## src/rtl/mult_seq_ctrl.sv

```systemverilog
// Iterative shift-add unsigned multiplier controller: one multiplier bit per
// enabled step, product published only when an operation completes.
module mult_seq_ctrl #(
  parameter int WIDTH      = 32,
  parameter bit EARLY_EXIT = 1'b0
) (
  input  logic               clk,
  input  logic               rst,
  input  logic               start,
  input  logic               abort,
  input  logic               step_en,
  input  logic [WIDTH-1:0]   A,
  input  logic [WIDTH-1:0]   B,
  output logic               ready,
  output logic               busy,
  output logic               done,
  output logic [2*WIDTH-1:0] product,
  output logic [WIDTH-1:0]   product_MSB,
  output logic [WIDTH-1:0]   product_LSB,
  output logic [5:0]         step_count
);

  typedef enum logic [1:0] {
    IDLE = 2'd0,
    LOAD = 2'd1,
    RUN  = 2'd2,
    DONE = 2'd3
  } state_t;

  localparam logic [5:0] LAST_STEP = 6'(WIDTH);

  state_t             state;
  logic [2*WIDTH-1:0] mcand;
  logic [WIDTH-1:0]   mplier;
  logic [2*WIDTH-1:0] acc;

  logic [2*WIDTH-1:0] acc_next;
  logic [5:0]         step_next;
  logic               run_exit;

  // NOTE: every signal written in always_comb gets a default first so no latch is inferred.
  always_comb begin
    acc_next  = acc;
    step_next = step_count + 6'd1;
    run_exit  = 1'b0;
    if (mplier[0]) acc_next = acc + mcand;
    if (step_next == LAST_STEP) run_exit = 1'b1;
    if (EARLY_EXIT && ((mplier >> 1) == '0)) run_exit = 1'b1;
  end

  // NOTE: sequential state uses non-blocking assignments so all registers update together at the edge.
  always_ff @(posedge clk or negedge rst) begin
    if (!rst) begin
      state      <= IDLE;
      ready      <= 1'b1;
      busy       <= 1'b0;
      done       <= 1'b0;
      product    <= '0;
      step_count <= '0;
      mcand      <= '0;
      mplier     <= '0;
      acc        <= '0;
    end else begin
      done <= 1'b0;
      if (abort) begin
        // Cancel wins over start and over a coincident RUN exit; product untouched.
        state      <= IDLE;
        ready      <= 1'b1;
        busy       <= 1'b0;
        step_count <= '0;
      end else begin
        unique case (state)
          IDLE, DONE: begin
            if (start) begin
              mcand  <= {{WIDTH{1'b0}}, A};
              mplier <= B;
              state  <= LOAD;
              ready  <= 1'b0;
              busy   <= 1'b1;
            end else begin
              state <= IDLE;
              ready <= 1'b1;
              busy  <= 1'b0;
            end
          end
          LOAD: begin
            acc        <= '0;
            step_count <= '0;
            state      <= RUN;
          end
          RUN: begin
            if (step_en) begin
              acc        <= acc_next;
              mcand      <= mcand << 1;
              mplier     <= mplier >> 1;
              step_count <= step_next;
              if (run_exit) begin
                product <= acc_next;
                state   <= DONE;
                ready   <= 1'b1;
                busy    <= 1'b0;
                done    <= 1'b1;
              end
            end
          end
          default: state <= IDLE;
        endcase
      end
    end
  end

  assign product_MSB = product[2*WIDTH-1:WIDTH];
  assign product_LSB = product[WIDTH-1:0];

endmodule

```

## config.mk

```make
export PLATFORM = asap7
export DESIGN_NAME = mult_seq_ctrl
export DESIGN_NICKNAME = d
export VERILOG_FILES = /design/src/rtl/mult_seq_ctrl.sv
export SDC_FILE = /design/constraint.sdc
export NUM_CORES = 1
export LEC_CHECK = 0
export ABC_AREA = 1
export BUFFER_PORTS_ARGS = -buffer_cell BUFx2_ASAP7_75t_R
export CORE_MARGIN = 2.5
export CORE_UTILIZATION = 29
export CORNER = WC
export DETAILED_ROUTE_END_ITERATION = 10
export GPL_TIMING_DRIVEN = 0
export PLACE_DENSITY = 0.45
export SYNTH_ARGS = -nofsm -noshare
export SYNTH_HDL_FRONTEND = slang
export SYNTH_SLANG_ARGS = --single-unit
```

## constraint.sdc

```tcl
# times in ps, capacitances in fF
create_clock -name clk -period 740 [get_ports clk]
set_input_delay 74 -clock clk [delete_from_list [all_inputs] [get_ports clk]]
set_output_delay 74 -clock clk [all_outputs]
set_load 2 [all_outputs]
```

# ---- Word level (Yosys, flattened, before mapping)
# Cells that the tools add are included.
dict set report totals {
  ff_bits 235
  in_bits 69
  out_inout_bits 137
  elab_cells 64
}
dict set report classes {
  add_sub_neg 2
  eq_ne 8
  mux 32
  bitwise 1
  n_reduce_logical 12
}
# op count
set ops {}
lappend ops {{$mux W64} 4}
lappend ops {{$pmux W64 S2} 2}
lappend ops {{$add A64 B64 Y64} 1}
lappend ops {{$mux W32} 2}
lappend ops {{$pmux W32 S2} 1}
lappend ops {{$mux W1} 14}
lappend ops {{$mux W6} 2}
lappend ops {{$pmux W6 S2} 1}
lappend ops {{$reduce_and A4 Y1} 2}
lappend ops {{$add A6 B1 Y6 const B} 1}
lappend ops {{$eq A6 B6 Y1 const B} 1}
lappend ops {{$mux W2} 3}
lappend ops {{$ne A3 B3 Y1 const B} 2}
lappend ops {{$pmux W2 S3} 1}
lappend ops {{$reduce_and A3 Y1} 2}
lappend ops {{$reduce_bool A3 Y1} 2}
lappend ops {{$eq A2 B2 Y1 const B} 2}
lappend ops {{$ne A2 B2 Y1 const B} 2}
lappend ops {{$pmux W1 S2} 2}
lappend ops {{$reduce_and A2 Y1} 2}
lappend ops {{$reduce_bool A2 Y1} 2}
lappend ops {{$eq A2 B1 Y1 const B} 1}
lappend ops {{$logic_not A2 Y1} 1}
lappend ops {{$reduce_or A2 Y1} 1}
lappend ops {{$not A1 Y1} 1}

# ---- Longest topological paths before layout
# Gate-level depths: netlist of run 1.
dict set report depth {
  ltp_word 7
  depth_mapped 15
  ltp_nobuf 14
}

# ---- Least setup slack after synthesis of run 1
# OpenSTA, ideal clock, no wires.
dict set report synth_path {
  path_kind {register to register}
  start {register mcand[0]}
  end {register acc[22]}
  setup_time_ps 41.6
  arrival_ps 505.0
  t_required_ps 698.4
  slack_ps 193.4
  stages_incl_launch_ff 13
  path_buffers 0
  synth_period_minus_slack_ps 546.6
  cell_sequence {DFFASRHQNx1 -> NOR2x1 -> FAx1 -> INVx1 -> NAND2x1 -> NOR2x1 -> OAI21x1 -> NOR2x1 -> OAI21x1 -> NAND2x1 -> XOR2x2 -> OA21x2 -> OAI22x1}
}
dict set report synth_between {
  elab_chain_len 4
}
# item line
set synth_rtl {}
lappend synth_rtl {{start, declared} 33} ;# logic [2*WIDTH-1:0] mcand;
lappend synth_rtl {{start signal, assigned} 75} ;# mcand <= {{WIDTH{1'b0}}, A};
lappend synth_rtl {{start signal, assigned} 94} ;# mcand <= mcand << 1;
lappend synth_rtl {{$add A64 B64 Y64} 46} ;# if (mplier[0]) acc_next = acc + mcand;
lappend synth_rtl {{$mux W64} 46}
lappend synth_rtl {{$mux W64} 92} ;# if (step_en) begin
lappend synth_rtl {{$pmux W64 S2} 72} ;# unique case (state)
lappend synth_rtl {{end signal, assigned} 93} ;# acc <= acc_next;
lappend synth_rtl {{end, declared} 35} ;# logic [2*WIDTH-1:0] acc;
# No other way between the ends. The select of a mux whose other input is x is not followed.
# A chain may end at the register's enable or synchronous reset.

# ---- Final worst setup path of run 1
dict set report layout_path {
  start {register acc[1]}
  end {register product[62]}
}
dict set report layout_between {
  elab_chain_len 2
}
# item line
set layout_rtl {}
lappend layout_rtl {{$add A64 B64 Y64} 46}
lappend layout_rtl {{$mux W64} 46}
lappend layout_rtl {{end signal, assigned} 98} ;# product <= acc_next;
lappend layout_rtl {{end, declared} 17} ;# output logic [2*WIDTH-1:0] product,
# No other way between the ends.

==> metrics.md, run 1 <==
| Metric | Value |
|---|---|
| Global Route Usage Sum | `under 10%` |
| Type of origin of the critical path | `flip-flop` |
| Initial DRC Count | `roughly 310` |
| Largest delay share family, worst path | `compound AO/OA/AOI/OAI gates` |
| Htree depth | `1` |
| CTS tree | `done` |
| Final hold violations | `0` |
| Post-CTS Setup Bufs | `0` |
| Antenna viol nets, final | `0` |
| RSZ-0062 raised after global routing | `false` |
| Die footprint | `roughly 0.0013 mm^2` |
| Data arrival time of the worst path | `around 730 ps` |
| Drt via density | `roughly 6.8` |
| Final Critical Period | `between 600 and 700 ps` |
| Nets | `2,944` |
| Row cnt | `115` |
| Final Worst Setup Slack | `100 ps` |
| Power per cell area | `between 2000 and 2500 mW/mm^2` |
| Drt first pass iters | `5` |
| Skew-Pair Late Insertion Delay | `around 130 ps` |
| Status | `finished, final reports clean` |
| Critical path data required time | `825 ps` |
| WL/cell | `roughly 2.6 um` |
| Max cap viols | `0` |
| DP Cell Count | `3,096` |
| Slew headroom | `37.2%` |
| Ys flop type | `DFFASRHQNx1` |
| Detail Placement HPWL | `roughly 6.9 mm` |
| CTS max path bufs | `3` |
| Die H | `between 30 and 40 um` |
| Max incr delay on CP | `103 ps` |
| Clock skew | `13.0 ps` |
| Clock Tree Root | `BUFx8` |
| I/O pin count | `206` |
| DP Worst Slack | `108 ps` |
| Routability Congestion | `0.596` |
| Non-Filler Instances | `between 3,000 and 4,000` |
| Largest net degree at the start of global routing | `65` |
| Max FO, Critical Path | `4` |
| Chip width | `36.5 um` |
| Reg2reg setup slack | `~100 ps` |
| Vias in the first global route | `19,635` |
| Remaining DRCs | `0` |
| Final wirelength | `8.34 mm` |
| Async SR Flop Fraction | `100%` |
| Initial core utilization | `about 29%` |
| Worst-path clk slew | `22 ps` |
| Worst-Margin Slew | `about 200 ps` |
| Core ar. | `976 um^2` |
| Slowest cell on crit path | `DFFASRHQNx1` |
| Total number of vias | `21,499` |
| Syn avg cell area | `0.122 um^2` |
| Share of cells above drive strength 1 | `27.5%` |
| Grt total ovfl | `0` |
| First-pass GRT wire length | `approximately 12 mm` |
| Port Buffers | `205` |
| Hold_buf cts | `36` |
| Sequential fraction of the synthesis area | `between 30 and 40%` |
| Number of buffers created by CTS | `17` |
| Ant diodes | `0` |
| Cells along the critical path | `INVx1 > FAx1 > INVx1 > NAND2x1 > NOR2x1 > OAI21x1 > NOR2x1 > OAI21x1 > AOI21x1 > INVx1 > AOI21x1 > NOR2x1 > AOI21x1 > AOI21x1` |
| Leakage | `about 3.9 uW` |
| CP Class | `reg2reg` |
| Final setup fails | `0` |
| Max IR drop VDD | `1.27 mV` |
| Synth cell types | `35` |
| YS warnings | `1` |
| Fmax achieved | `1.56 GHz` |
| Pins Over Slew Limit | `0` |
| Fin crit share | `86.5%` |
| Min-Delay Path Class | `in2reg` |
| P&R area growth vs syn | `15.6%` |
| Synthesized instance count | `2,366` |
| Most used cell, CP | `AOI21x1` |
| Cell Area, Synth | `288 um^2` |
| CTS sink count | `235` |
| Crit. End Element | `flip-flop` |
| Seq cells post-synth | `235` |
| WP buf/inv | `3` |
state kept, by name, indices dropped and copies added, names as in the netlist, 2 cells and up:
register and count:
acc 64, mcand 64, mplier 32, product 64
state 2, step_count 6
cell usage after synthesis (33+ instances only):
master       count  area (um^2)
AND2x2          91         7.96
AND3x1          33         2.89
AO21x1         213         18.6
AOI21x1        241         28.1
BUFx2          144         10.5
DFFASRHQNx1    235         89.1
INVx1          321         14.0
NAND2x1        170         14.9
NAND2x2         37         5.39
NOR2x1         381         33.3
OAI21x1        176         20.5
XNOR2x2         50         8.02
XOR2x2          44         7.06
layout by cell type, fill, tap and decap left out, types with 37 or more instances in the layout:
cell type	instances
AOI21x1	241
OAI21x1	176
XNOR2x2	50
NAND2x1	170
TIEHIx1	235
NAND2x2	37
BUFx2	397
NOR2x1	381
XOR2x2	44
INVx1	321
AO21x1	213
AND2x2	91
DFFASRHQNx1	235
cells by family (layout without fill, tap and decap cells):
family / count (synthesis) / count (layout) / share of synthesized area, %
simple gates: 785 / 785 / 25.6
other cells: 1 / 235 / 0.0152
flops: 235 / 235 / 31.0
compound gates: 698 / 698 / 26.2
xor+xnor: 117 / 117 / 6.64
buf+inv: 523 / 806 / 10.2
fa+ha+maj: 7 / 7 / 0.345
layer usage:
metal  vias up  wire length (um)  track usage, %  share of wire (%)
M7           -                 0               0                  0
M6           0                 0               0                  0
M5           0               270            1.51                3.2
M4         172               491            1.67                5.9
M3         784              4220            15.6                 51
M2       12402              3360            16.5                 40
M1        8141                 -               -                  -
power by group:
group	internal, uW	total, uW	switching, uW
Combinational	125	302	174
Clock	130	245	115
Sequential	232	260	27.5
Total	486	807	317
worst min-delay path, cell delays in order:
cell and delay (ps):
BUFx2 23, AO21x1 29, AO21x1 29
final timing paths:
check	cells after the start	endpoint	from
max	14	product[62]$_DFFE_PN0P_	acc[1]$_DFFE_PN0P_
min	3	mcand[3]$_DFFE_PN0P_	A[3]
max reg2reg	14	product[62]$_DFFE_PN0P_	acc[1]$_DFFE_PN0P_
min reg2reg	1	mcand[63]$_DFFE_PN0P_	mcand[63]$_DFFE_PN0P_
max in group asynchronous	4	acc[11]$_DFFE_PN0P_	rst
min in group asynchronous	3	product[48]$_DFFE_PN0P_	rst
through the flow:
step | util, % | total power [uW] | hold WS (ps) | area, um^2 | TNS, ps
3_3_place_gp | 32.9 | 562 | 86.6 | 321 | -34225
5_1_grt | 34.1 | 841 | 0.302 | 332 | 0
3_5_place_dp | 33.1 | 564 | 88.9 | 323 | 0
6_report | 34.1 | 807 | 7.93 | 332 | 0
2_1_floorplan | - | 509 | 31.2 | 298 | 0
4_1_cts | 34.0 | 815 | 0.140 | 332 | 0
final cells by class:
| class | count | area, um^2 |
|---|---|---|
| clock buffers | 23 | 5.79 |
| fillers | 5010 | 643 |
| flip-flops and latches | 235 | 89.1 |
| clock inverters | 5 | 0.481 |
| multi-input cells | 1607 | 169 |
| repair buffers | 255 | 19.9 |
| tie cells | 235 | 10.3 |
| well taps | 288 | 8.40 |
| inverters | 348 | 15.6 |
| plain buffers | 175 | 13.6 |
(Power assumes the default switching activity.)
==> run 2: changes to the inputs <==
--- a/config.mk
+++ b/config.mk
@@ -8,11 +8,11 @@
 export ABC_AREA = 1
 export BUFFER_PORTS_ARGS = -buffer_cell BUFx2_ASAP7_75t_R
 export CORE_MARGIN = 2.5
-export CORE_UTILIZATION = 29
+export CORE_UTILIZATION = 45
 export CORNER = WC
+export CTS_CLUSTER_SIZE = 16
 export DETAILED_ROUTE_END_ITERATION = 10
-export GPL_TIMING_DRIVEN = 0
-export PLACE_DENSITY = 0.45
+export PLACE_DENSITY = 0.63
 export SYNTH_ARGS = -nofsm -noshare
 export SYNTH_HDL_FRONTEND = slang
 export SYNTH_SLANG_ARGS = --single-unit
==> run 2 against run 1 <==
Net effect:
- flip-flop and latch count is the same
- via count is 3.7% lower
- clock power down 4%
- power shrank 3.8%
- largest cell class unchanged
==> metrics.md, run 2 (synthesis results as in run 1) <==
| Metric | Value |
|---|---|
| Status | `finished, final reports clean` |
| Max cap viols | `0 (unchanged)` |
| Drt via density | `6.94 (+2.4%)` |
| Hold Crit Depth | `3 (unchanged)` |
| Global Route Usage Sum | `8.79% (+1.5 points)` |
| Routability Congestion | `0.633 (+6.3%)` |
| Setup TNS | `0 ps (unchanged)` |
| Placed instance area | `309 um^2 (-4.2%)` |
| Most frequent cells in the layout | `NOR2x1 (381), INVx1 (316), BUFx2 (285)` |
| RSZ-0062 raised after global routing | `false` |
| Hold path start | `B[0]` |
| Leakage | `3.61 uW (-6.8%)` |
| Min-Delay Path Class | `in2reg` |
| Pins Over Slew Limit | `0 (unchanged)` |
| Number of buffers created by CTS | `18 (+1)` |
| Vias in the first global route | `18,869 (-3.9%)` |
| Ant diodes | `0 (unchanged)` |
| Total number of vias | `20,703 (-3.7%)` |
| Chip width | `30.3 um (-17%)` |
| Skew-Pair Late Insertion Delay | `132 ps (+5 ps)` |
| Power per cell area | `2420 mW/mm^2 (-0.17%)` |
| Die footprint | `917 um^2 (-31%)` |
| Initial DRC Count | `361 (+15%)` |
| CTS max path bufs | `3 (unchanged)` |
| Utilization after layout | `51.1% (+17 points)` |
| Max FO, Critical Path | `29 (+25)` |
| Worst Reg-to-Reg Cells | `9 (-5)` |
| Hold_buf cts | `67 (+86%)` |
| Initial core utilization | `45.9% (+16 points)` |
| Hold path endpoint | `mplier[0]$_DFFE_PN0P_` |
| WHS | `6.77 ps (-1.16 ps)` |
| Origin of the critical flop-to-flop path | `state[0]$_DFFE_PN0P_` |
| Final Cell Area | `320 um^2 (-3.7%)` |
| DP Worst Slack | `101 ps (-6.99 ps)` |
| Antenna viol nets, final | `0 (unchanged)` |
| Final setup fails | `0 (unchanged)` |
| Fillers | `3,437 (-31%)` |
| Largest net degree at the start of global routing | `71 (+9.2%)` |
| Slew headroom | `17.6% (-20 points)` |
| Critical path data required time | `831 ps (+5 ps)` |
| Type of origin of the critical path | `flip-flop` |
| Post-CTS Setup Bufs | `0 (unchanged)` |
| Multi-input gate area | `169 um^2 (about the same)` |
| FF/Latch Area | `89.1 um^2 (unchanged)` |
| Row cnt | `92 (-20%)` |
| Fin crit share | `88.1% (+1.6 points)` |
| Remaining DRCs | `0 (unchanged)` |
| Detail Placement HPWL | `5.57 mm (-20%)` |
| CTS sink count | `235 (unchanged)` |
| Die H | `30.3 um (-17%)` |
| Data arrival time of the worst path | `742 ps (+17 ps)` |
| Clock Tree Root | `BUFx8` |
| Core ar. | `626 um^2 (-36%)` |
| Htree depth | `1 (unchanged)` |
| CP Class | `reg2reg` |
| Final hold violations | `0 (unchanged)` |
| First-pass GRT wire length | `10.5 mm (-14%)` |
| Share of cells above drive strength 1 | `24.3% (-3.3 points)` |
| Fmax achieved | `1.53 GHz (-1.8%)` |
| Crit. End Element | `flip-flop` |
| Commonest non-fill, non-tap cell in the layout | `NOR2x1` |
| Worst-Margin Slew | `264 ps (+62.7 ps)` |
| WL/cell | `2.31 um (-12%)` |
| Reg-to-reg endpoint | `acc[20]$_DFFE_PN0P_` |
| Worst-path clk slew | `22 ps (about the same)` |
| Drt first pass iters | `4 (-1)` |
| I/O pin count | `206 (unchanged)` |
| Max IR drop VDD | `1.45 mV (+14%)` |
| Final Worst Setup Slack | `88.4 ps (-11.8 ps)` |
| Biggest regs | `acc: 64 flops, mcand: 64 flops, product: 64 flops` |
| Nets | `2,818 (-4.3%)` |
| Final wirelength | `6.89 mm (-17%)` |
| Clock skew | `15.6 ps (+2.61 ps)` |
| Grt total ovfl | `0 (unchanged)` |
| Final Critical Period | `652 ps (+11.8 ps)` |
| CTS tree | `done` |
| Port Buffers | `205 (unchanged)` |
| Reg2reg setup slack | `88 ps (-12 ps)` |
| P&R area growth vs syn | `11.3%` |
-- run 2: cell count changes in the layout (fill, tap and decap cells not counted), moves of 2 or more --
cell    delta
BUFx5      +3
BUFx3     -15
BUFx8      -2
BUFx24     -3
BUFx2    -112
INVx1      -5
-- run 2: worst max path at each step --
stage	startpoint	end	slack, ps
2_1_floorplan	mcand[0]$_DFFE_PN0P_	acc[22]$_DFFE_PN0P_	193
3_3_place_gp	state[0]$_DFFE_PN0P_	acc[18]$_DFFE_PN0P_	110
3_5_place_dp	state[0]$_DFFE_PN0P_	acc[15]$_DFFE_PN0P_	101
4_1_cts	state[0]$_DFFE_PN0P_	acc[20]$_DFFE_PN0P_	96
5_1_grt	state[0]$_DFFE_PN0P_	acc[20]$_DFFE_PN0P_	65
6_report	state[0]$_DFFE_PN0P_	acc[20]$_DFFE_PN0P_	88
-- run 2: where the power goes --
group / internal [uW] / switching [uW] / total (uW)
combinational: 114 / 156 / 273
clock: 128 / 107 / 235
sequential: 232 / 36.0 / 269
total: 473 / 299 / 776
-- run 2: final cells by class --
cell class	count	share of cell area [%]
multi-input cells	1607	52.9
inverters	348	4.93
flip-flops and latches	235	27.8
tie cells	235	3.21
repair buffers	303	7.18
clock inverters	1	0.118
clock buffers	21	1.78
well taps	231	2.10
-- run 2: through the flow --
step           power, uW  std cells
2_1_floorplan        509       2600
3_3_place_gp         537       2890
3_5_place_dp         540       2890
4_1_cts              781       2979
5_1_grt              806       2981
6_report             776       2981
-- run 2: critical path: stages (launching register included) --
cell and delay, ps:
DFFASRHQNx1 87, INVx1 36, NOR2x2 62, INVx4 64, AND2x2 56, NOR2x2 18, INVx1 28, NOR2x2 53
INVx2 120, AO22x2 73
-- run 2: metal layers --
layer | up-vias | global-route usage [%] | wire length (um)
M1 | 7883 | - | -
M2 | 11608 | 20.2 | 2630
M3 | 1023 | 18.5 | 3450
M4 | 187 | 2.06 | 577
M5 | 2 | 1.75 | 230
M6 | 0 | 0 | 0
M7 | - | 0 | 0
